This run uses the ASAP7 PDK with modified .lib files. The gates' delay, capacitance and power values were changed, so the results differ from those of the original ASAP7. The other PDK files (.lef, .gds, wire RC) are unchanged.

<file path="src/rtl/can_err_pkg.sv">
// rtl/can_err_pkg.sv - shared types and constants for CAN fault confinement
package can_err_pkg;

    typedef enum logic [1:0] {
        ACTIVE  = 2'd0,
        PASSIVE = 2'd1,
        BUS_OFF = 2'd2
    } err_state_t;

    typedef enum logic [1:0] {
        IDLE       = 2'd0,
        FLAG       = 2'd1,
        DELIM_WAIT = 2'd2,
        DELIM      = 2'd3
    } frame_state_t;

    localparam int TEC_TX_INC    = 8;
    localparam int REC_RX_INC    = 1;
    localparam int REC_RESTORE   = 120;
    localparam int WARN_LIM      = 96;
    localparam int RECESSIVE_RUN = 11;

endpackage

</file>
<file path="src/rtl/can_fault_confinement_if.sv">
// rtl/can_fault_confinement_if.sv - field-checker/bit-driver bundle; CAN_ERR_WARN_EN adds err_warn
interface can_fault_confinement_if;
    import can_err_pkg::*;

    logic       sp;
    logic       rx_bit;
    logic       tx_mode;
    logic       stf_e_n;
    logic       eof_e_n;
    logic       crc_e_n;
    logic       frm_e_n;
    logic       bit_e_n;
    logic       rx_ok;
    logic       tx_ok;
    logic       tx_drive_n;
    logic       error_n;
    err_state_t err_state;
    logic [8:0] tec;
    logic [7:0] rec;
`ifdef CAN_ERR_WARN_EN
    logic       err_warn;
`endif

    modport master (
`ifdef CAN_ERR_WARN_EN
        input  err_warn,
`endif
        output sp, rx_bit, tx_mode, stf_e_n, eof_e_n, crc_e_n, frm_e_n, bit_e_n, rx_ok, tx_ok,
        input  tx_drive_n, error_n, err_state, tec, rec
    );

    modport slave (
`ifdef CAN_ERR_WARN_EN
        output err_warn,
`endif
        input  sp, rx_bit, tx_mode, stf_e_n, eof_e_n, crc_e_n, frm_e_n, bit_e_n, rx_ok, tx_ok,
        output tx_drive_n, error_n, err_state, tec, rec
    );

endinterface

</file>
<file path="src/rtl/can_fault_confinement_busoff_recovery.sv">
// rtl/can_fault_confinement_busoff_recovery.sv - counts runs of 11 recessive bits while bus-off
module can_busoff_recovery #(
    parameter int RECOV_SEQ = 128
) (
    input  logic clk,
    input  logic reset_n,
    input  logic sp,
    input  logic rx_bit,
    input  logic enable,
    output logic done
);
    import can_err_pkg::*;

    localparam int RW = $clog2(RECOV_SEQ + 1);

    logic [3:0]    bit_cnt;
    logic [RW-1:0] run_cnt;
    logic          run_end;

    assign run_end = enable && sp && rx_bit && (bit_cnt == 4'(RECESSIVE_RUN - 1));
    assign done    = run_end && (run_cnt == RW'(RECOV_SEQ - 1));

    always_ff @(posedge clk or negedge reset_n) begin
        if (!reset_n) begin
            bit_cnt <= '0;
            run_cnt <= '0;
        end else if (sp) begin
            if (!enable || !rx_bit) begin
                // a dominant bit only breaks the current run; leaving bus-off forgets everything
                bit_cnt <= '0;
                if (!enable) run_cnt <= '0;
            end else if (run_end) begin
                bit_cnt <= '0;
                run_cnt <= done ? '0 : run_cnt + 1'b1;
            end else begin
                bit_cnt <= bit_cnt + 1'b1;
            end
        end
    end

endmodule

</file>
<file path="src/rtl/can_fault_confinement.sv">
// rtl/can_fault_confinement.sv - CAN error counters, node state and error-frame sequencing; CAN_ERR_WARN_EN adds err_warn
module can_fault_confinement #(
    parameter int FLAG_LEN    = 6,
    parameter int DELIM_LEN   = 8,
    parameter int PASSIVE_LIM = 127,
    parameter int BUSOFF_LIM  = 256,
    parameter int RECOV_SEQ   = 128
) (
    input  logic                    clk,
    input  logic                    reset_n,
    can_fault_confinement_if.slave  bus
);
    import can_err_pkg::*;

    frame_state_t state_q, state_d;
    err_state_t   est_q, est_d;
    logic [3:0]   cnt_q, cnt_d;
    logic         entry_passive_q, entry_passive_d;
    logic [8:0]   tec_q, tec_d;
    logic [7:0]   rec_q, rec_d;
    logic         err_hit, err_evt, bus_off, recov_done;

    assign err_hit = bus.sp && !(&{bus.stf_e_n, bus.eof_e_n, bus.crc_e_n, bus.frm_e_n, bus.bit_e_n});
    assign bus_off = (est_q == BUS_OFF);
    assign err_evt = err_hit && (state_q == IDLE) && !bus_off;

    can_busoff_recovery #(.RECOV_SEQ(RECOV_SEQ)) u_recovery (
        .clk     (clk),
        .reset_n (reset_n),
        .sp      (bus.sp),
        .rx_bit  (bus.rx_bit),
        .enable  (bus_off),
        .done    (recov_done)
    );

    always_comb begin
        tec_d = tec_q;
        rec_d = rec_q;
        if (recov_done) begin
            tec_d = '0;
            rec_d = '0;
        end else if (bus.sp && !bus_off) begin
            if (err_evt) begin
                if (bus.tx_mode)
                    tec_d = (tec_q >= 9'(BUSOFF_LIM - TEC_TX_INC)) ? 9'(BUSOFF_LIM)
                                                                   : tec_q + 9'(TEC_TX_INC);
                else
                    rec_d = (rec_q == 8'hFF) ? rec_q : rec_q + 8'(REC_RX_INC);
            end else if (!err_hit) begin
                if (bus.rx_ok) begin
                    if (rec_q > 8'(PASSIVE_LIM)) rec_d = 8'(REC_RESTORE);
                    else if (rec_q != 8'd0)     rec_d = rec_q - 8'd1;
                end
                if (bus.tx_ok && tec_q != 9'd0) tec_d = tec_q - 9'd1;
            end
        end
    end

    // node state follows the counter values being written, so both land on the same edge
    always_comb begin
        if (recov_done)
            est_d = ACTIVE;
        else if (bus_off || tec_d >= 9'(BUSOFF_LIM))
            est_d = BUS_OFF;
        else if (tec_d > 9'(PASSIVE_LIM) || rec_d > 8'(PASSIVE_LIM))
            est_d = PASSIVE;
        else
            est_d = ACTIVE;
    end

    always_comb begin
        state_d         = state_q;
        cnt_d           = cnt_q;
        entry_passive_d = entry_passive_q;
        if (bus.sp) begin
            if (est_d == BUS_OFF || bus_off) begin
                state_d = IDLE;
                cnt_d   = '0;
            end else begin
                case (state_q)
                    IDLE: if (err_evt) begin
                        state_d         = FLAG;
                        cnt_d           = '0;
                        entry_passive_d = (est_q == PASSIVE);
                    end
                    FLAG: if (cnt_q == 4'(FLAG_LEN - 1)) begin
                        state_d = DELIM_WAIT;
                        cnt_d   = '0;
                    end else begin
                        cnt_d = cnt_q + 4'd1;
                    end
                    // dominant bits here are other nodes' superimposed flags
                    DELIM_WAIT: if (bus.rx_bit) begin
                        state_d = DELIM;
                        cnt_d   = 4'd1;
                    end
                    DELIM: if (!bus.rx_bit) begin
                        state_d = DELIM_WAIT;
                        cnt_d   = '0;
                    end else if (cnt_q == 4'(DELIM_LEN - 1)) begin
                        state_d = IDLE;
                        cnt_d   = '0;
                    end else begin
                        cnt_d = cnt_q + 4'd1;
                    end
                    default: state_d = IDLE;
                endcase
            end
        end
    end

    always_ff @(posedge clk or negedge reset_n) begin
        if (!reset_n) begin
            state_q         <= IDLE;
            est_q           <= ACTIVE;
            cnt_q           <= '0;
            entry_passive_q <= 1'b0;
            tec_q           <= '0;
            rec_q           <= '0;
        end else begin
            state_q         <= state_d;
            est_q           <= est_d;
            cnt_q           <= cnt_d;
            entry_passive_q <= entry_passive_d;
            tec_q           <= tec_d;
            rec_q           <= rec_d;
        end
    end

    assign bus.error_n    = (state_q == IDLE);
    assign bus.tx_drive_n = !((state_q == FLAG) && !entry_passive_q && !bus_off);
    assign bus.err_state  = est_q;
    assign bus.tec        = tec_q;
    assign bus.rec        = rec_q;

`ifdef CAN_ERR_WARN_EN
    logic warn_q;

    always_ff @(posedge clk or negedge reset_n) begin
        if (!reset_n)
            warn_q <= 1'b0;
        else if (bus.sp)
            warn_q <= !recov_done && (tec_d >= 9'(WARN_LIM) || rec_d >= 8'(WARN_LIM));
    end

    assign bus.err_warn = warn_q;
`endif

endmodule

</file>
<file path="src/flat_wrapper.sv">
// flat-port wrapper written by rule: the top's interface ports become plain ports
module can_fault_confinement_flat import can_err_pkg::*;
#(
    parameter int FLAG_LEN    = 6,
    parameter int DELIM_LEN   = 8,
    parameter int PASSIVE_LIM = 127,
    parameter int BUSOFF_LIM  = 256,
    parameter int RECOV_SEQ   = 128
)
  (clk, reset_n, bus_sp, bus_rx_bit, bus_tx_mode, bus_stf_e_n, bus_eof_e_n, bus_crc_e_n, bus_frm_e_n, bus_bit_e_n, bus_rx_ok, bus_tx_ok, bus_tx_drive_n, bus_error_n, bus_err_state, bus_tec, bus_rec);
  can_fault_confinement_if bus_i ();
  input  logic clk;
  input  logic reset_n;
  input wire logic [$bits(bus_i.sp)-1:0] bus_sp;
  input wire logic [$bits(bus_i.rx_bit)-1:0] bus_rx_bit;
  input wire logic [$bits(bus_i.tx_mode)-1:0] bus_tx_mode;
  input wire logic [$bits(bus_i.stf_e_n)-1:0] bus_stf_e_n;
  input wire logic [$bits(bus_i.eof_e_n)-1:0] bus_eof_e_n;
  input wire logic [$bits(bus_i.crc_e_n)-1:0] bus_crc_e_n;
  input wire logic [$bits(bus_i.frm_e_n)-1:0] bus_frm_e_n;
  input wire logic [$bits(bus_i.bit_e_n)-1:0] bus_bit_e_n;
  input wire logic [$bits(bus_i.rx_ok)-1:0] bus_rx_ok;
  input wire logic [$bits(bus_i.tx_ok)-1:0] bus_tx_ok;
  output wire logic [$bits(bus_i.tx_drive_n)-1:0] bus_tx_drive_n;
  output wire logic [$bits(bus_i.error_n)-1:0] bus_error_n;
  output wire logic [$bits(bus_i.err_state)-1:0] bus_err_state;
  output wire logic [$bits(bus_i.tec)-1:0] bus_tec;
  output wire logic [$bits(bus_i.rec)-1:0] bus_rec;
  assign bus_i.sp = bus_sp;
  assign bus_i.rx_bit = bus_rx_bit;
  assign bus_i.tx_mode = bus_tx_mode;
  assign bus_i.stf_e_n = bus_stf_e_n;
  assign bus_i.eof_e_n = bus_eof_e_n;
  assign bus_i.crc_e_n = bus_crc_e_n;
  assign bus_i.frm_e_n = bus_frm_e_n;
  assign bus_i.bit_e_n = bus_bit_e_n;
  assign bus_i.rx_ok = bus_rx_ok;
  assign bus_i.tx_ok = bus_tx_ok;
  assign bus_tx_drive_n = bus_i.tx_drive_n;
  assign bus_error_n = bus_i.error_n;
  assign bus_err_state = bus_i.err_state;
  assign bus_tec = bus_i.tec;
  assign bus_rec = bus_i.rec;
  can_fault_confinement #(.FLAG_LEN(FLAG_LEN), .DELIM_LEN(DELIM_LEN), .PASSIVE_LIM(PASSIVE_LIM), .BUSOFF_LIM(BUSOFF_LIM), .RECOV_SEQ(RECOV_SEQ)) u_core (.clk(clk), .reset_n(reset_n), .bus(bus_i));
endmodule
</file>
<file path="config.mk">
export PLATFORM = asap7
export DESIGN_NAME = can_fault_confinement_flat
export DESIGN_NICKNAME = d
export VERILOG_FILES = /design/src/rtl/can_err_pkg.sv /design/src/rtl/can_fault_confinement_if.sv /design/src/rtl/can_fault_confinement_busoff_recovery.sv /design/src/rtl/can_fault_confinement.sv /design/src/flat_wrapper.sv
export SDC_FILE = /design/constraint.sdc
export NUM_CORES = 1
export LEC_CHECK = 0
export BC_NLDM_LIB_FILES = /design/modified/asap7sc7p5t_AO_RVT_FF_nldm_211120.lib /design/modified/asap7sc7p5t_INVBUF_RVT_FF_nldm_220122.lib /design/modified/asap7sc7p5t_OA_RVT_FF_nldm_211120.lib /design/modified/asap7sc7p5t_SIMPLE_RVT_FF_nldm_211120.lib /design/modified/asap7sc7p5t_SEQ_RVT_FF_nldm_220123.lib
export BUFFER_PORTS_ARGS = -buffer_cell BUFx2_ASAP7_75t_R
export CAP_MARGIN = 20
export CORE_AREA = 1 1 13.3 13.5
export CORNER = BC
export CTS_CLUSTER_SIZE = 16
export DETAILED_ROUTE_END_ITERATION = 8
export DIE_AREA = 0 0 14.3 14.5
export PLACE_DENSITY = 0.56
export SKIP_CTS_REPAIR_TIMING = 1
export SLEW_MARGIN = 20
export SYNTH_ARGS = -nofsm -noshare
export SYNTH_HDL_FRONTEND = slang
export SYNTH_SLANG_ARGS = --single-unit
</file>
<file path="constraint.sdc">
# times in ps, capacitances in fF
create_clock -name clk -period 260 [get_ports clk]
set_input_delay 65 -clock clk [delete_from_list [all_inputs] [get_ports clk]]
set_output_delay 65 -clock clk [all_outputs]
set_load 2 [all_outputs]
</file>
<file path="asap7_excerpts/config.mk">
# Excerpt of asap7/config.mk
# A value set with ?= is a default, which the design's own settings replace.
export DONT_USE_CELLS          = *x1p*_ASAP7* *xp*_ASAP7*
export DONT_USE_CELLS          += SDF* ICG*
export IO_PLACER_H             ?= M4
export IO_PLACER_V             ?= M5
export PLACE_DENSITY ?= 0.60
export MIN_ROUTING_LAYER       ?= M2
export MIN_CLK_ROUTING_LAYER   ?= M4
export MAX_ROUTING_LAYER       ?= M7
</file>
<file path="asap7_excerpts/tech.lef">
# Excerpt of asap7/lef/asap7_tech_1x_201209.lef
LAYER M2
  TYPE ROUTING ;
  DIRECTION HORIZONTAL ;
  WIDTH 0.018 ;
  PITCH 0.045 0.036 ;
END M2
LAYER M3
  TYPE ROUTING ;
  DIRECTION VERTICAL ;
  PITCH 0.036 ;
  WIDTH 0.018 ;
END M3
LAYER M4
  TYPE ROUTING ;
  DIRECTION HORIZONTAL ;
  PITCH 0.048 ;
  WIDTH 0.024 ;
END M4
LAYER M5
  TYPE ROUTING ;
  DIRECTION VERTICAL ;
  PITCH 0.048 ;
  WIDTH 0.024 ;
END M5
LAYER M6
  TYPE ROUTING ;
  DIRECTION HORIZONTAL ;
  PITCH 0.064 ;
  WIDTH 0.032 ;
END M6
LAYER M7
  TYPE ROUTING ;
  DIRECTION VERTICAL ;
  PITCH 0.064 ;
  WIDTH 0.032 ;
  TYPE ROUTING ;
  DIRECTION VERTICAL ;
END M7
# Excerpt of asap7/lef/asap7sc7p5t_28_R_1x_220121a.lef
SITE asap7sc7p5t
  CLASS CORE ;
  SIZE 0.054 BY 0.270 ;
END asap7sc7p5t
</file>
<file path="asap7_excerpts/setRC.tcl">
# Excerpt of asap7/setRC.tcl
# Resistance in kohm and capacitance in fF, per um of wire. Final timing uses extracted values instead.
set_layer_rc -layer M2 -resistance 4.62311E-02 -capacitance 1.84542E-01
set_layer_rc -layer M3 -resistance 3.63251E-02 -capacitance 1.53955E-01
set_layer_rc -layer M4 -resistance 2.03083E-02 -capacitance 1.89434E-01
set_layer_rc -layer M5 -resistance 1.93005E-02 -capacitance 1.71593E-01
set_layer_rc -layer M6 -resistance 1.18619E-02 -capacitance 1.76146E-01
set_layer_rc -layer M7 -resistance 1.25311E-02 -capacitance 1.47030E-01
set_wire_rc -signal -resistance 3.23151E-02 -capacitance 1.73323E-01
set_wire_rc -clock -resistance 5.13971E-02 -capacitance 1.44549E-01
</file>
<file path="asap7_excerpts/modified/cells.lib">
/* modified .lib (not the original values) */
/* An excerpt, not the whole library; the values are the modified ones that the flow read. It holds,
   for a selection of cell families, the type with the most instances after synthesis. Some cells of
   the worst setup path after synthesis are included. Some of that path's arcs have their delay
   table, with only the index points near the path's slews and loads. Where several tables fit an
   arc's edges, the slowest sets its delay; tables that set no delay on this path are left out.
   Further tables are examples, with their first few index points only. All files have the units and
   conditions of the first. Other cells, attributes and tables are omitted. */
/* /design/modified/asap7sc7p5t_AO_RVT_FF_nldm_211120.lib (modified) */
library (asap7sc7p5t_AO_RVT_FF_nldm_211120) {
  delay_model : table_lookup;
  capacitive_load_unit (1,ff);
  leakage_power_unit : "1pW";
  time_unit : "1ps";
  voltage_unit : "1V";
  nom_voltage : 0.77;
  lu_table_template (delay_template_7x7_x1) {
    variable_1 : input_net_transition;
    variable_2 : total_output_net_capacitance;
  }
  power_lut_template (power_template_7x7_x1) {
    variable_1 : input_transition_time;
    variable_2 : total_output_net_capacitance;
  }
  cell (AO21x1_ASAP7_75t_R) {
    area : 0.08748;
    leakage_power () {
      value : 95.1375;
    }
    pin (Y) {
      direction : output;
      function : "(A1 * A2) + (B)";
      max_capacitance : 46.08;
      internal_power () {
        related_pin : "B";
        when : "(!A1 * !A2)";
        rise_power (power_template_7x7_x1) {
          index_1 ("5, 10");
          index_2 ("0.72, 1.44, 2.88");
          values ( \
            "0.150721, 0.157812, 0.163961", \
            "0.143484, 0.149319, 0.155683" \
          );
        }
      }
    }
    pin (A1) {
      direction : input;
      capacitance : 0.861811;
    }
    pin (A2) {
      direction : input;
      capacitance : 0.8815;
    }
    pin (B) {
      direction : input;
      capacitance : 0.881904;
    }
  }
  cell (AO221x2_ASAP7_75t_R) {
    area : 0.16038;
    pin (Y) {
      direction : output;
      function : "(A1 * A2) + (B1 * B2) + (C)";
      max_capacitance : 92.16;
      timing () {
        related_pin : "C";
        timing_sense : positive_unate;
        timing_type : combinational;
        when : "(A1 * !A2 * !B1 * !B2)";
        cell_rise (delay_template_7x7_x1) {
          index_1 ("10, 20, 40");
          index_2 ("1.44, 2.88");
          values ( \
            "16.3313, 18.6386", \
            "19.1685, 21.4612", \
            "23.6888, 26.0317" \
          );
        }
      }
    }
    pin (A1) {
      direction : input;
      capacitance : 0.728282;
    }
    pin (A2) {
      direction : input;
      capacitance : 0.680306;
    }
    pin (B1) {
      direction : input;
      capacitance : 0.793174;
    }
    pin (B2) {
      direction : input;
      capacitance : 0.746612;
    }
    pin (C) {
      direction : input;
      capacitance : 0.742257;
    }
  }
}
/* /design/modified/asap7sc7p5t_INVBUF_RVT_FF_nldm_220122.lib (modified) */
library (asap7sc7p5t_INVBUF_RVT_FF_nldm_211120) {
  lu_table_template (delay_template_7x7_x1) {
    variable_1 : input_net_transition;
    variable_2 : total_output_net_capacitance;
  }
  cell (BUFx2_ASAP7_75t_R) {
    area : 0.0729;
    leakage_power () {
      value : 167.869;
    }
    pin (Y) {
      direction : output;
      function : "A";
      max_capacitance : 92.16;
    }
    pin (A) {
      direction : input;
      capacitance : 0.69245;
    }
  }
  cell (BUFx6f_ASAP7_75t_R) {
    area : 0.1458;
    pin (Y) {
      direction : output;
      function : "A";
      max_capacitance : 184.32;
      timing () {
        related_pin : "A";
        timing_sense : positive_unate;
        timing_type : combinational;
        cell_rise (delay_template_7x7_x1) {
          index_1 ("5, 10");
          index_2 ("2.88, 5.76, 11.52");
          values ( \
            "9.83805, 11.3329, 13.9179", \
            "11.2246, 12.7119, 15.2744" \
          );
        }
      }
    }
    pin (A) {
      direction : input;
      capacitance : 1.59979;
    }
  }
  cell (INVx1_ASAP7_75t_R) {
    area : 0.04374;
    leakage_power () {
      value : 53.4906;
    }
    pin (Y) {
      direction : output;
      function : "!A";
      max_capacitance : 46.08;
      timing () {
        related_pin : "A";
        timing_sense : negative_unate;
        timing_type : combinational;
        cell_rise (delay_template_7x7_x1) {
          index_1 ("5, 10");
          index_2 ("0.72, 1.44, 2.88");
          values ( \
            "6.53804, 9.02404, 13.892", \
            "8.3986, 11.141, 15.987" \
          );
        }
      }
    }
    pin (A) {
      direction : input;
      capacitance : 0.683716;
    }
  }
}
/* /design/modified/asap7sc7p5t_OA_RVT_FF_nldm_211120.lib (modified) */
library (asap7sc7p5t_OA_RVT_FF_nldm_211120) {
  lu_table_template (delay_template_7x7_x1) {
    variable_1 : input_net_transition;
    variable_2 : total_output_net_capacitance;
  }
  power_lut_template (power_template_7x7_x1) {
    variable_1 : input_transition_time;
    variable_2 : total_output_net_capacitance;
  }
  cell (OA21x2_ASAP7_75t_R) {
    area : 0.10206;
    leakage_power () {
      value : 196.532;
    }
    pin (Y) {
      direction : output;
      function : "(A1 * B) + (A2 * B)";
      max_capacitance : 92.16;
      internal_power () {
        related_pin : "B";
        when : "(!A1 * A2)";
        rise_power (power_template_7x7_x1) {
          index_1 ("5, 10");
          index_2 ("1.44, 2.88");
          values ( \
            "0.333861, 0.349311", \
            "0.324789, 0.339214" \
          );
        }
      }
    }
    pin (A1) {
      direction : input;
      capacitance : 0.655458;
    }
    pin (A2) {
      direction : input;
      capacitance : 0.687399;
    }
    pin (B) {
      direction : input;
      capacitance : 0.6745;
    }
  }
  cell (OA221x2_ASAP7_75t_R) {
    area : 0.23328;
    pin (Y) {
      direction : output;
      function : "(A1 * B1 * C) + (A1 * B2 * C) + (A2 * B1 * C) + (A2 * B2 * C)";
      max_capacitance : 92.16;
      timing () {
        related_pin : "B2";
        timing_sense : positive_unate;
        timing_type : combinational;
        when : "(A1 * !A2 * !B1 * C)";
        cell_rise (delay_template_7x7_x1) {
          index_1 ("10, 20, 40");
          index_2 ("2.88, 5.76");
          values ( \
            "19.582, 24.0429", \
            "21.4516, 25.9265", \
            "24.1039, 28.6903" \
          );
        }
      }
    }
    pin (A1) {
      direction : input;
      capacitance : 1.0195;
    }
    pin (A2) {
      direction : input;
      capacitance : 1.08651;
    }
    pin (B1) {
      direction : input;
      capacitance : 0.999289;
    }
    pin (B2) {
      direction : input;
      capacitance : 1.06952;
    }
    pin (C) {
      direction : input;
      capacitance : 1.04473;
    }
  }
}
/* /design/modified/asap7sc7p5t_SIMPLE_RVT_FF_nldm_211120.lib (modified) */
library (asap7sc7p5t_SIMPLE_RVT_FF_nldm_250407) {
  lu_table_template (delay_template_7x7) {
    variable_1 : input_net_transition;
    variable_2 : total_output_net_capacitance;
  }
  cell (AND2x2_ASAP7_75t_R) {
    area : 0.08748;
    cell_leakage_power : 117.892;
    leakage_power () {
      value : 117.892;
    }
    pin (Y) {
      direction : output;
      function : "(A * B)";
      max_capacitance : 92.16;
    }
    pin (A) {
      direction : input;
      capacitance : 0.672977;
    }
    pin (B) {
      direction : input;
      capacitance : 0.686643;
    }
  }
  cell (AND4x2_ASAP7_75t_R) {
    area : 0.11664;
    pin (Y) {
      direction : output;
      function : "(A * B * C * D)";
      max_capacitance : 92.16;
      timing () {
        related_pin : "C";
        timing_sense : positive_unate;
        timing_type : combinational;
        cell_rise (delay_template_7x7) {
          index_1 ("5, 10, 20");
          index_2 ("1.44, 2.88, 5.76");
          values ( \
            "31.9574, 35.9814, 42.5352", \
            "32.9189, 36.943, 43.4921", \
            "34.7011, 38.7219, 45.2665" \
          );
        }
      }
    }
    pin (A) {
      direction : input;
      capacitance : 0.781649;
    }
    pin (B) {
      direction : input;
      capacitance : 0.730234;
    }
    pin (C) {
      direction : input;
      capacitance : 0.727527;
    }
    pin (D) {
      direction : input;
      capacitance : 0.748627;
    }
  }
  cell (AND5x1_ASAP7_75t_R) {
    area : 0.11664;
    pin (Y) {
      direction : output;
      function : "(A * B * C * D * E)";
      max_capacitance : 368.64;
      timing () {
        related_pin : "D";
        timing_sense : positive_unate;
        timing_type : combinational;
        cell_rise (delay_template_7x7) {
          index_1 ("5, 10");
          index_2 ("5.76, 11.52");
          values ( \
            "52.7898, 72.3683", \
            "53.7297, 73.3274" \
          );
        }
      }
    }
    pin (A) {
      direction : input;
      capacitance : 0.673279;
    }
    pin (B) {
      direction : input;
      capacitance : 0.620036;
    }
    pin (C) {
      direction : input;
      capacitance : 0.618355;
    }
    pin (D) {
      direction : input;
      capacitance : 0.617972;
    }
    pin (E) {
      direction : input;
      capacitance : 0.666882;
    }
  }
  cell (AND5x2_ASAP7_75t_R) {
    area : 0.2916;
    pin (Y) {
      direction : output;
      function : "(A * B * C * D * E)";
      max_capacitance : 368.64;
      timing () {
        related_pin : "E";
        timing_sense : positive_unate;
        timing_type : combinational;
        cell_rise (delay_template_7x7) {
          index_1 ("5, 10");
          index_2 ("5.76, 11.52, 23.04");
          values ( \
            "44.1574, 55.334, 75.2234", \
            "45.1626, 56.3436, 76.2201" \
          );
        }
      }
    }
    pin (A) {
      direction : input;
      capacitance : 1.29309;
    }
    pin (B) {
      direction : input;
      capacitance : 1.23593;
    }
    pin (C) {
      direction : input;
      capacitance : 1.27376;
    }
    pin (D) {
      direction : input;
      capacitance : 1.23414;
    }
    pin (E) {
      direction : input;
      capacitance : 1.22019;
    }
  }
  cell (NAND2x1_ASAP7_75t_R) {
    area : 0.08748;
    cell_leakage_power : 122.678;
    leakage_power () {
      value : 122.678;
    }
    pin (Y) {
      direction : output;
      function : "(!A) + (!B)";
      max_capacitance : 46.08;
      timing () {
        related_pin : "A";
        timing_sense : negative_unate;
        timing_type : combinational;
        cell_rise (delay_template_7x7) {
          index_1 ("5, 10");
          index_2 ("0.72, 1.44, 2.88");
          values ( \
            "7.057, 8.87905, 12.4209", \
            "8.54852, 10.3815, 13.9474" \
          );
        }
      }
    }
    pin (A) {
      direction : input;
      capacitance : 1.31636;
    }
    pin (B) {
      direction : input;
      capacitance : 1.31827;
    }
  }
  cell (NOR2x1_ASAP7_75t_R) {
    area : 0.08748;
    cell_leakage_power : 43.1205;
    leakage_power () {
      value : 43.1205;
    }
    pin (Y) {
      direction : output;
      function : "(!A * !B)";
      max_capacitance : 46.08;
      timing () {
        related_pin : "A";
        timing_sense : negative_unate;
        timing_type : combinational;
        cell_rise (delay_template_7x7) {
          index_1 ("5, 10");
          index_2 ("0.72, 1.44, 2.88");
          values ( \
            "5.83477, 7.45926, 10.6366", \
            "6.88282, 8.55916, 11.7524" \
          );
        }
      }
    }
    pin (A) {
      direction : input;
      capacitance : 1.44896;
    }
    pin (B) {
      direction : input;
      capacitance : 1.46857;
    }
  }
  cell (OR3x1_ASAP7_75t_R) {
    area : 0.08748;
    cell_leakage_power : 74.9909;
    leakage_power () {
      value : 74.9909;
    }
    pin (Y) {
      direction : output;
      function : "(A) + (B) + (C)";
      max_capacitance : 46.08;
    }
    pin (A) {
      direction : input;
      capacitance : 0.817119;
    }
    pin (B) {
      direction : input;
      capacitance : 0.766484;
    }
    pin (C) {
      direction : input;
      capacitance : 0.807835;
    }
  }
  cell (OR3x2_ASAP7_75t_R) {
    area : 0.10206;
    pin (Y) {
      direction : output;
      function : "(A) + (B) + (C)";
      max_capacitance : 92.16;
      timing () {
        related_pin : "C";
        timing_sense : positive_unate;
        timing_type : combinational;
        cell_rise (delay_template_7x7) {
          index_1 ("5, 10, 20, 40");
          index_2 ("1.44, 2.88, 5.76");
          values ( \
            "12.2312, 14.4506, 18.4316", \
            "13.7757, 15.9843, 19.9675", \
            "16.4602, 18.6739, 22.6519", \
            "20.1035, 22.3587, 26.3752" \
          );
        }
      }
    }
    pin (A) {
      direction : input;
      capacitance : 0.818214;
    }
    pin (B) {
      direction : input;
      capacitance : 0.766417;
    }
    pin (C) {
      direction : input;
      capacitance : 0.80426;
    }
  }
  cell (TIEHIx1_ASAP7_75t_R) {
    area : 0.04374;
    cell_leakage_power : 1.75564;
    leakage_power () {
      value : 1.75564;
    }
    pin (H) {
      direction : output;
      function : "1";
    }
  }
  cell (XNOR2x2_ASAP7_75t_R) {
    area : 0.16038;
    cell_leakage_power : 188.325;
    leakage_power () {
      value : 188.325;
    }
    pin (Y) {
      direction : output;
      function : "(A * B) + (!A * !B)";
      max_capacitance : 92.16;
      timing () {
        related_pin : "A";
        timing_sense : non_unate;
        timing_type : combinational;
        cell_rise (delay_template_7x7) {
          index_1 ("5, 10, 20");
          index_2 ("1.44, 2.88");
          values ( \
            "20.3206, 22.5426", \
            "21.4529, 23.6802", \
            "23.4346, 25.6591" \
          );
        }
      }
    }
    pin (A) {
      direction : input;
      capacitance : 1.2554;
    }
    pin (B) {
      direction : input;
      capacitance : 1.17663;
    }
  }
}
/* /design/modified/asap7sc7p5t_SEQ_RVT_FF_nldm_220123.lib (modified) */
library (asap7sc7p5t_SEQ_RVT_FF_nldm_220123) {
  lu_table_template (delay_template_7x7) {
    variable_1 : input_net_transition;
    variable_2 : total_output_net_capacitance;
  }
  power_lut_template (passive_power_template_7x1) {
    variable_1 : input_transition_time;
  }
  cell (DFFASRHQNx1_ASAP7_75t_R) {
    area : 0.37908;
    leakage_power () {
      value : 202.111;
    }
    pin (QN) {
      direction : output;
      function : "IQN";
      max_capacitance : 46.08;
      timing () {
        related_pin : "CLK";
        timing_sense : non_unate;
        timing_type : rising_edge;
        cell_rise (delay_template_7x7) {
          index_1 ("5, 10, 20");
          index_2 ("0.72, 1.44");
          values ( \
            "34.7273, 38.0473", \
            "36.1515, 39.4809", \
            "38.6968, 42.0266" \
          );
        }
      }
    }
    pin (CLK) {
      direction : input;
      capacitance : 0.583656;
      internal_power () {
        when : "(!D * !RESETN * !SETN * !QN)";
        rise_power (passive_power_template_7x1) {
          index_1 ("5, 10, 20");
          values ( \
            "0.337845, 0.332957, 0.328222" \
          );
        }
      }
    }
    pin (D) {
      direction : input;
      capacitance : 0.723178;
    }
    pin (RESETN) {
      direction : input;
      capacitance : 0.931374;
    }
    pin (SETN) {
      direction : input;
      capacitance : 1.35077;
    }
    ff (IQN,IQNN) {
      clear : "!SETN";
      clocked_on : "CLK";
      next_state : "!D";
      preset : "!RESETN";
    }
  }
}
</file>
(results with the modified .lib)
# Word level (Yosys, flattened, before mapping)
# Index checks and enable logic that the tools add are counted.
[totals] register_bits=38 inputBits=12 elab_cells=105
[op_classes] addsub=7 n_lt_le_gt_ge=5 n_eq_ne=16 n_mux=39 n_bitwise=1 reduce_logical=29
[ops] operator="8-bit 2-to-1 mux" count=13
[ops] operator="9-bit 2-to-1 mux" count=7
[ops] operator="4-bit 2-to-1 mux" count=8
[ops] operator="8-bit by 1-bit adder with 8-bit output, second input constant" count=2
[ops] operator="8-bit by 7-bit greater-than comparator with 1-bit output, second input constant" count=2
[ops] operator="2-bit 2-to-1 mux" count=8
[ops] operator="4-bit one-hot mux with 4 select lines" count=1
[ops] operator="1-bit logical AND" count=11
[ops] operator="5-bit AND reduction" count=2
[ops] operator="9-bit by 4-bit adder with 9-bit output, second input constant" count=1
[ops] operator="9-bit by 8-bit greater-or-equal comparator with 1-bit output, second input constant" count=1
[ops] operator="9-bit greater-or-equal comparator, second input constant" count=1
[ops] operator="9-bit by 7-bit greater-than comparator with 1-bit output, second input constant" count=1
[ops] operator="9-bit nonzero test" count=1
[ops] operator="9-bit by 1-bit subtractor with 9-bit output, second input constant" count=1
[ops] operator="4-bit by 1-bit adder with 4-bit output, second input constant" count=2
[ops] operator="2-bit == test, second input constant" count=4
[ops] operator="4-bit by 3-bit == test with 1-bit output, second input constant" count=2
[ops] operator="8-bit by 7-bit == test with 1-bit output, second input constant" count=1
[ops] operator="8-bit == test, second input constant" count=1
[ops] operator="2-bit one-hot mux with 4 select lines" count=1
[ops] operator="8-bit nonzero test" count=1
[ops] operator="8-bit by 1-bit subtractor with 8-bit output, second input constant" count=1
[ops] operator="3-bit by 1-bit != test with 1-bit output, second input constant" count=2
[ops] operator="other kinds (13)" count=22

# Depth between registers and ports, before layout
[logic_depth] ltp_word=17 ltp_mapped=9 mapped_depth_nobuf=6

# Cells and area by module
# Synthesis repeated with hierarchy kept, for this count alone.
[unflattened] cells_unflattened=339 hier_area_um2=44.731
[by_module_without_submodules] module="can_fault_confinement" n_inst=1 cells_each=256 area_per_inst_um2=33.374 seq_area_each_um2=9.856
[by_module_without_submodules] module="can_busoff_recovery" n_inst=1 cells_each=83 area_per_inst_um2=11.358 seq_area_each_um2=4.549

# Least setup slack after synthesis
# Ideal clock, no wire load.
[synth_path] path_type="in2reg" from="in bus_stf_e_n" to="reg u_core.cnt_q[1]" setup_ps=13.9 t_arrival_ps=257.7 required_time_ps=246.1 slack_ps=-11.6 cell_stages=7 path_buffers=1 cell_sequence="AND5x2 > OA221x2 > AND4x2 > OR3x2 > BUFx6f > AND5x1 > AO221x2"
[synth_via] elab_chain_len=17 word_cells_on_any_way=27 cone_classes="order compare (3); eq/ne (3); mux (12); reduce/logical (9)"
[synth_rtl] item="start: declaration" line="flat_wrapper.sv:17" text="input wire logic [$bits(bus_i.stf_e_n)-1:0] bus_stf_e_n;"
[synth_rtl] item="5-bit AND reduction *" line="can_fault_confinement.sv:23" text="assign err_hit = bus.sp && !(&{bus.stf_e_n, bus.eof_e_n, bus.crc_e_n, bus.frm_e_n, bus.bit_e_n});"
[synth_rtl] item="1-bit logical NOT *" line="can_fault_confinement.sv:23"
[synth_rtl] item="1-bit logical AND *" line="can_fault_confinement.sv:23"
[synth_rtl] item="1-bit logical AND (2 in a row)" line="can_fault_confinement.sv:25" text="assign err_evt = err_hit && (state_q == IDLE) && !bus_off;"
[synth_rtl] item="9-bit 2-to-1 mux / 8-bit 2-to-1 mux (equally long branches)" line="can_fault_confinement.sv:43" text="if (err_evt) begin"
[synth_rtl] item="9-bit 2-to-1 mux / 8-bit 2-to-1 mux (equally long branches)" line="can_fault_confinement.sv:42" text="end else if (bus.sp && !bus_off) begin"
[synth_rtl] item="9-bit 2-to-1 mux / 8-bit 2-to-1 mux (equally long branches)" line="can_fault_confinement.sv:39" text="if (recov_done) begin"
[synth_rtl] item="9-bit by 7-bit greater-than comparator with 1-bit output / 8-bit by 7-bit greater-than comparator with 1-bit output (equally long branches)" line="can_fault_confinement.sv:65" text="else if (tec_d > 9'(PASSIVE_LIM) || rec_d > 8'(PASSIVE_LIM))"
[synth_rtl] item="1-bit logical OR" line="can_fault_confinement.sv:65"
[synth_rtl] item="1-bit 2-to-1 mux" line="can_fault_confinement.sv:65"
[synth_rtl] item="2-bit 2-to-1 mux" line="can_fault_confinement.sv:63" text="else if (bus_off || tec_d >= 9'(BUSOFF_LIM))"
[synth_rtl] item="2-bit 2-to-1 mux" line="can_fault_confinement.sv:61" text="if (recov_done)"
[synth_rtl] item="2-bit == test" line="can_fault_confinement.sv:76" text="if (est_d == BUS_OFF || bus_off) begin"
[synth_rtl] item="1-bit logical OR" line="can_fault_confinement.sv:76"
[synth_rtl] item="3-bit by 1-bit != test with 1-bit output (no line) / 3-bit by 2-bit != test with 1-bit output (equally long branches)"
[synth_rtl] item="3-bit AND reduction (no line)"
[synth_rtl] item="end signal: assignment" line="can_fault_confinement.sv:123" text="cnt_q <= cnt_d;"
[synth_rtl] item="end: declaration" line="can_fault_confinement.sv:17" text="logic [3:0] cnt_q, cnt_d;"
# Mark *: on every way between the ends. The rest lies on a longest branch, timed or not.
# A chain may end at the register's enable or synchronous reset.

# Worst setup path in the final report
[layout_path] from="reg u_core.tec_q[4] (netlist: u_core.bus.tec[4])" to="reg u_core.cnt_q[1]"
[layout_via] elab_chain_len=16 word_cells_on_any_way=25 cone_classes="add/sub (2); order compare (3); eq/ne (3); mux (11); reduce/logical (6)"
[layout_rtl] item="start: declaration" line="can_fault_confinement.sv:19" text="logic [8:0] tec_q, tec_d;"
[layout_rtl] item="start signal: assignment" line="can_fault_confinement.sv:125" text="tec_q <= tec_d;"
[layout_rtl] item="branches (longest 5 deep; another with 9-bit by 1-bit subtractor with 9-bit output)"
[layout_rtl] item="9-bit 2-to-1 mux *" line="can_fault_confinement.sv:42"
[layout_rtl] item="9-bit 2-to-1 mux *" line="can_fault_confinement.sv:39"
[layout_rtl] item="9-bit by 7-bit greater-than comparator with 1-bit output" line="can_fault_confinement.sv:65"
[layout_rtl] item="1-bit logical OR" line="can_fault_confinement.sv:65"
[layout_rtl] item="1-bit 2-to-1 mux" line="can_fault_confinement.sv:65"
[layout_rtl] item="2-bit 2-to-1 mux *" line="can_fault_confinement.sv:63"
[layout_rtl] item="2-bit 2-to-1 mux *" line="can_fault_confinement.sv:61"
[layout_rtl] item="2-bit == test *" line="can_fault_confinement.sv:76"
[layout_rtl] item="1-bit logical OR *" line="can_fault_confinement.sv:76"
[layout_rtl] item="3-bit by 1-bit != test with 1-bit output (no line) / 3-bit by 2-bit != test with 1-bit output (equally long branches)"
[layout_rtl] item="3-bit AND reduction (no line)"
# Every way passes the cells marked *.

# Use of the excerpt's cells after synthesis
[synth_cells_by_type] cell_type="AO21x1" count=39 total_area_um2=3.412
[synth_cells_by_type] cell_type="INVx1" count=39 total_area_um2=1.706
[synth_cells_by_type] cell_type="DFFASRHQNx1" count=38 total_area_um2=14.405
[synth_cells_by_type] cell_type="AND2x2" count=20 total_area_um2=1.750
[synth_cells_by_type] cell_type="OA21x2" count=18 total_area_um2=1.837
[synth_cells_by_type] cell_type="NAND2x1" count=15 total_area_um2=1.312
[synth_cells_by_type] cell_type="NOR2x1" count=14 total_area_um2=1.225
[synth_cells_by_type] cell_type="BUFx2" count=14 total_area_um2=1.021
[synth_cells_by_type] cell_type="OR3x1" count=12 total_area_um2=1.050
[synth_cells_by_type] cell_type="AND5x1" count=8 total_area_um2=0.933
[synth_cells_by_type] cell_type="XNOR2x2" count=5 total_area_um2=0.802
[synth_cells_by_type] cell_type="BUFx6f" count=4 total_area_um2=0.583
[synth_cells_by_type] cell_type="AND5x2" count=3 total_area_um2=0.875
[synth_cells_by_type] cell_type="AO221x2" count=2 total_area_um2=0.321
[synth_cells_by_type] cell_type="AND4x2" count=2 total_area_um2=0.233
[synth_cells_by_type] cell_type="OA221x2" count=1 total_area_um2=0.233
[synth_cells_by_type] cell_type="OR3x2" count=1 total_area_um2=0.102
[synth_cells_by_type] cell_type="TIEHIx1" count=1 total_area_um2=0.044
[synth_cells_by_type] cell_type="types not in the excerpt (21)" count=110 total_area_um2=12.378
[synth_cells_by_type] cell_type="all cells" count=346 total_area_um2=44.221

# Worst setup path after synthesis, arc by arc
# Ideal clock, no wire load.
[synth_path_start] path_type="in2reg" input_arrival_ps=65.0
[synth_arcs] cell_type="AND5x2" pins="E -> Y" edges="rise -> rise" input_slew_ps=0.0 fanout=9 output_load_fF=7.77 cell_delay_ps=47.1
[synth_arcs] cell_type="OA221x2" pins="B2 -> Y" edges="rise -> rise" input_slew_ps=37.6 fanout=7 output_load_fF=4.88 cell_delay_ps=27.0
[synth_arcs] cell_type="AND4x2" pins="C -> Y" edges="rise -> rise" input_slew_ps=19.2 fanout=2 output_load_fF=2.02 cell_delay_ps=36.2
[synth_arcs] cell_type="OR3x2" pins="C -> Y" edges="rise -> rise" input_slew_ps=17.6 fanout=1 output_load_fF=1.60 cell_delay_ps=16.1
[synth_arcs] cell_type="BUFx6f" pins="A -> Y" edges="rise -> rise" input_slew_ps=8.1 fanout=9 output_load_fF=7.73 cell_delay_ps=13.1
[synth_arcs] cell_type="AND5x1" pins="D -> Y" edges="rise -> rise" input_slew_ps=9.8 fanout=1 output_load_fF=0.73 cell_delay_ps=36.6
[synth_arcs] cell_type="AO221x2" pins="C -> Y" edges="rise -> rise" input_slew_ps=15.7 fanout=1 output_load_fF=0.72 cell_delay_ps=16.8
[synth_capture] t_arrival_ps=257.7 required_time_ps=246.1 slack_ps=-11.6

(results with the modified .lib)
==> results by group <==
Floorplan
  • Die X-Extent: 14.3 um
  • Initial Util: 29.0%
  • Die height: 14.5 um
  • Die ar.: 207 sq um
  • Row cnt: 46
  • I/O pins: 33
  • Core Area: 152 sq um

Detailed routing
  • WL/cell: 2.02 um
  • Pre-antenna DRT Iters: 2
  • DR vias/cell: 6.87
  • Total number of vias: 3670
  • Number of remaining DRC errors: 0
  • Final wirelength: 1080 um
  • Post-DRT Antenna Nets: 0
  • Initial DRC Count: 107

Power
  • PwrDens: 8200 mW/mm^2
  • Leak pwr: 45.2 nW
  • Max rail drop VDD: 2230 uV

Synthesis
  • Synthesized area per cell: 0.128 sq um
  • Yosys top cell by area: DFFASRHQNx1
  • Synth top area share: 32.6%
  • Post-synthesis cell count: 346
  • Fraction of registers with async set/reset: 100%
  • Yosys cell types: 39
  • Synth top cells by count: 39 x AO21x1, 39 x INVx1, 38 x DFFASRHQNx1
  • Ys flop type: DFFASRHQNx1
  • Sequential element share of the synthesized area: 32.6%
  • Post-Syn Area: 44.2 sq um
  • Synth top area cells: DFFASRHQNx1 33%, AO21x1 7.7%, OA21x2 4.2%, AND2x2 4.0%, AND3x1 4.0%
  • Synth Warn #: 1
  • Synth Register Bits: 38

Critical path
  • Worst path most repeated cell: AND5x2
  • Critical path arrival: 270 ps
  • Worst path cell trace: AND5x2 > AND4x2 > OR3x2 > AND5x2 > AO221x2
  • Worst Path Max Fanout: 8
  • Critical path class: reg -> reg
  • Slowest-stage cell, CP: DFFASRHQNx1
  • Crit start category: flip-flop
  • Worst Path Required: 286 ps
  • Slowest stage delay, CP: 59 ps
  • Setup crit end kind: flip-flop

STA
  • Final Hold Vio Count: 0
  • Setup repair after global routing missed its margin: false
  • Clock Skew: 2.87 ps
  • Max Fclk: 4100 MHz
  • Setup TNS: 0 ps
  • Tmin final: 244 ps
  • Final Max Slew Viols: 0
  • Worst slew pin tran: 133 ps
  • Slew headroom: 58.5%
  • Final clock period utilization by the worst path: 93.8%
  • WHS: 48.6 ps
  • Endpoints failing setup: 0

Placement
  • Placed wire-length estimate: 815 um
  • # port buffers: 32
  • RD Place Congestion: 0.509

Clock tree
  • CTS Buffer Depth: 2
  • CTS buffer count: 5
  • CTS root buf: BUFx4
  • H-tree Lvls: 2
  • CTS tree: done
  • Clk slew on worst S/H paths: 18 ps
  • # clock sinks: 38
  • Skew-Pair Late Insertion Delay: 39 ps

Run status
  • Status: completed

Cells and area
  • Share of cells above drive strength 1: 37.1%
  • Fillers: 755
  • Area grow syn2layout: 21.8%
  • Multi-input combinational cell area: 26.6 sq um
  • Ant. Diodes: 0
  • Layout Utilization: 35.4%
  • Register area: 14.4 sq um
  • Final #Nets: 453

Worst hold path
  • HP Class: in -> async

GRT
  • First-pass GRT wire length: 1740 um
  • Grt total ovfl: 0
  • Largest net degree at the start of global routing: 39
  • Vias in the first global route: 3562
  • GRT Total Usage: 6.46%

Flow run
  • Max Cap Viol: 0
-- report_power, final --
part / switching, mW / leakage, nW / total (mW) / internal (mW)
clock: 0.0884 / 1.50 / 0.186 / 0.0978
sequential: 0.0109 / 4.41 / 0.168 / 0.157
combinational: 0.0488 / 39.3 / 0.0874 / 0.0386
-- worst paths after layout --
| path | from | endpoint | slack [ps] | cells after the start |
|---|---|---|---|---|
| max | u_core.bus.tec[4] | u_core.cnt_q[1] | 16 | 5 |
| min | reset_n | u_core.cnt_q[0] | 49 | 1 |
| max reg2reg | u_core.bus.tec[4] | u_core.cnt_q[1] | 16 | 5 |
| min in group clk | u_core.u_recovery.run_cnt[5] | u_core.u_recovery.run_cnt[5] | 52 | 2 |
| max in group asynchronous | reset_n | u_core.bus.rec[0] | 186 | 1 |
| min reg2reg | u_core.u_recovery.run_cnt[5] | u_core.u_recovery.run_cnt[5] | 52 | 2 |
-- critical path, delay by kind of cell, from the launching register on --
family	cells	cell delay (ps)
DFF	1	59
AOI/OAI and AO/OA	1	16
and+or+nand+nor	4	152
-- layout by cell type (no fill, tap or decap), types with 4 or more instances in the layout --
master        n
INVx1        40
NAND2x1      15
OR4x1         9
DFFASRHQNx1  38
AO221x1       6
OR3x1        12
AO32x1        4
AND3x1       20
BUFx3        37
AO21x1       39
AND2x2       20
OA211x2      12
AND5x2        5
OA21x2       18
OR2x2        11
OR5x1         4
TIEHIx1      38
BUFx2        32
XNOR2x2       5
AND4x1        9
BUFx4         5
NOR2x1       14
AOI21x1       6
AND5x1        6
OAI21x1      12
-- through the flow --
step / worst slack (ps) / instance area [sq um] / power [mW] / cells
after global placement: -7.43 / 52.9 / 0.258 / 526
after global routing: 10.1 / 53.8 / 0.455 / 534
after CTS: 5.36 / 53.8 / 0.445 / 534
after floorplan: -8.21 / 46.2 / 0.233 / 383
after detailed placement: -9.77 / 52.9 / 0.259 / 526
final: 16.1 / 53.8 / 0.441 / 534
-- kinds of logic (layout without fill, tap and decap cells) --
kind of cell	Yosys count	after routing	synth area share [%]
AND/OR/NAND/NOR	132	132	29.5
other	1	38	0.0989
flip-flops	38	38	32.6
AO/OA/AOI/OAI	110	110	27.9
buffers and inverters	60	119	8.11
XOR/XNOR	5	5	1.81
-- final cells by class --
cell class                 instances  share of cell area [%]
inverter                          41                    3.47
multi-input combinational        247                    49.3
clock buffer                       7                    1.71
clock inverter                     1                  0.0812
tap                               92                    4.98
tie                               38                    3.09
sequential                        38                    26.8
timing repair buffer              70                    10.6
-- registers in the layout, summed over array words and instances (netlist names) --
register                   flops
u_core.bus.err_state           2
u_core.bus.rec                 8
u_core.bus.tec                 9
u_core.cnt_q                   4
u_core.entry_passive_q         1
u_core.state_q                 2
u_core.u_recovery.bit_cnt      4
u_core.u_recovery.run_cnt      8
-- metal layers --
metal	part of all wire [%]	up-vias	track usage [%]	routed length [um]
M6	0	0	0	0
M3	49	174	13.1	532
M5	1.9	0	1.20	20
M2	42	2065	15.0	451
M1	-	1406	-	-
M7	0	-	0	0
M4	7.0	25	1.96	75
Note: power is estimated with default switching activity, not from simulation.
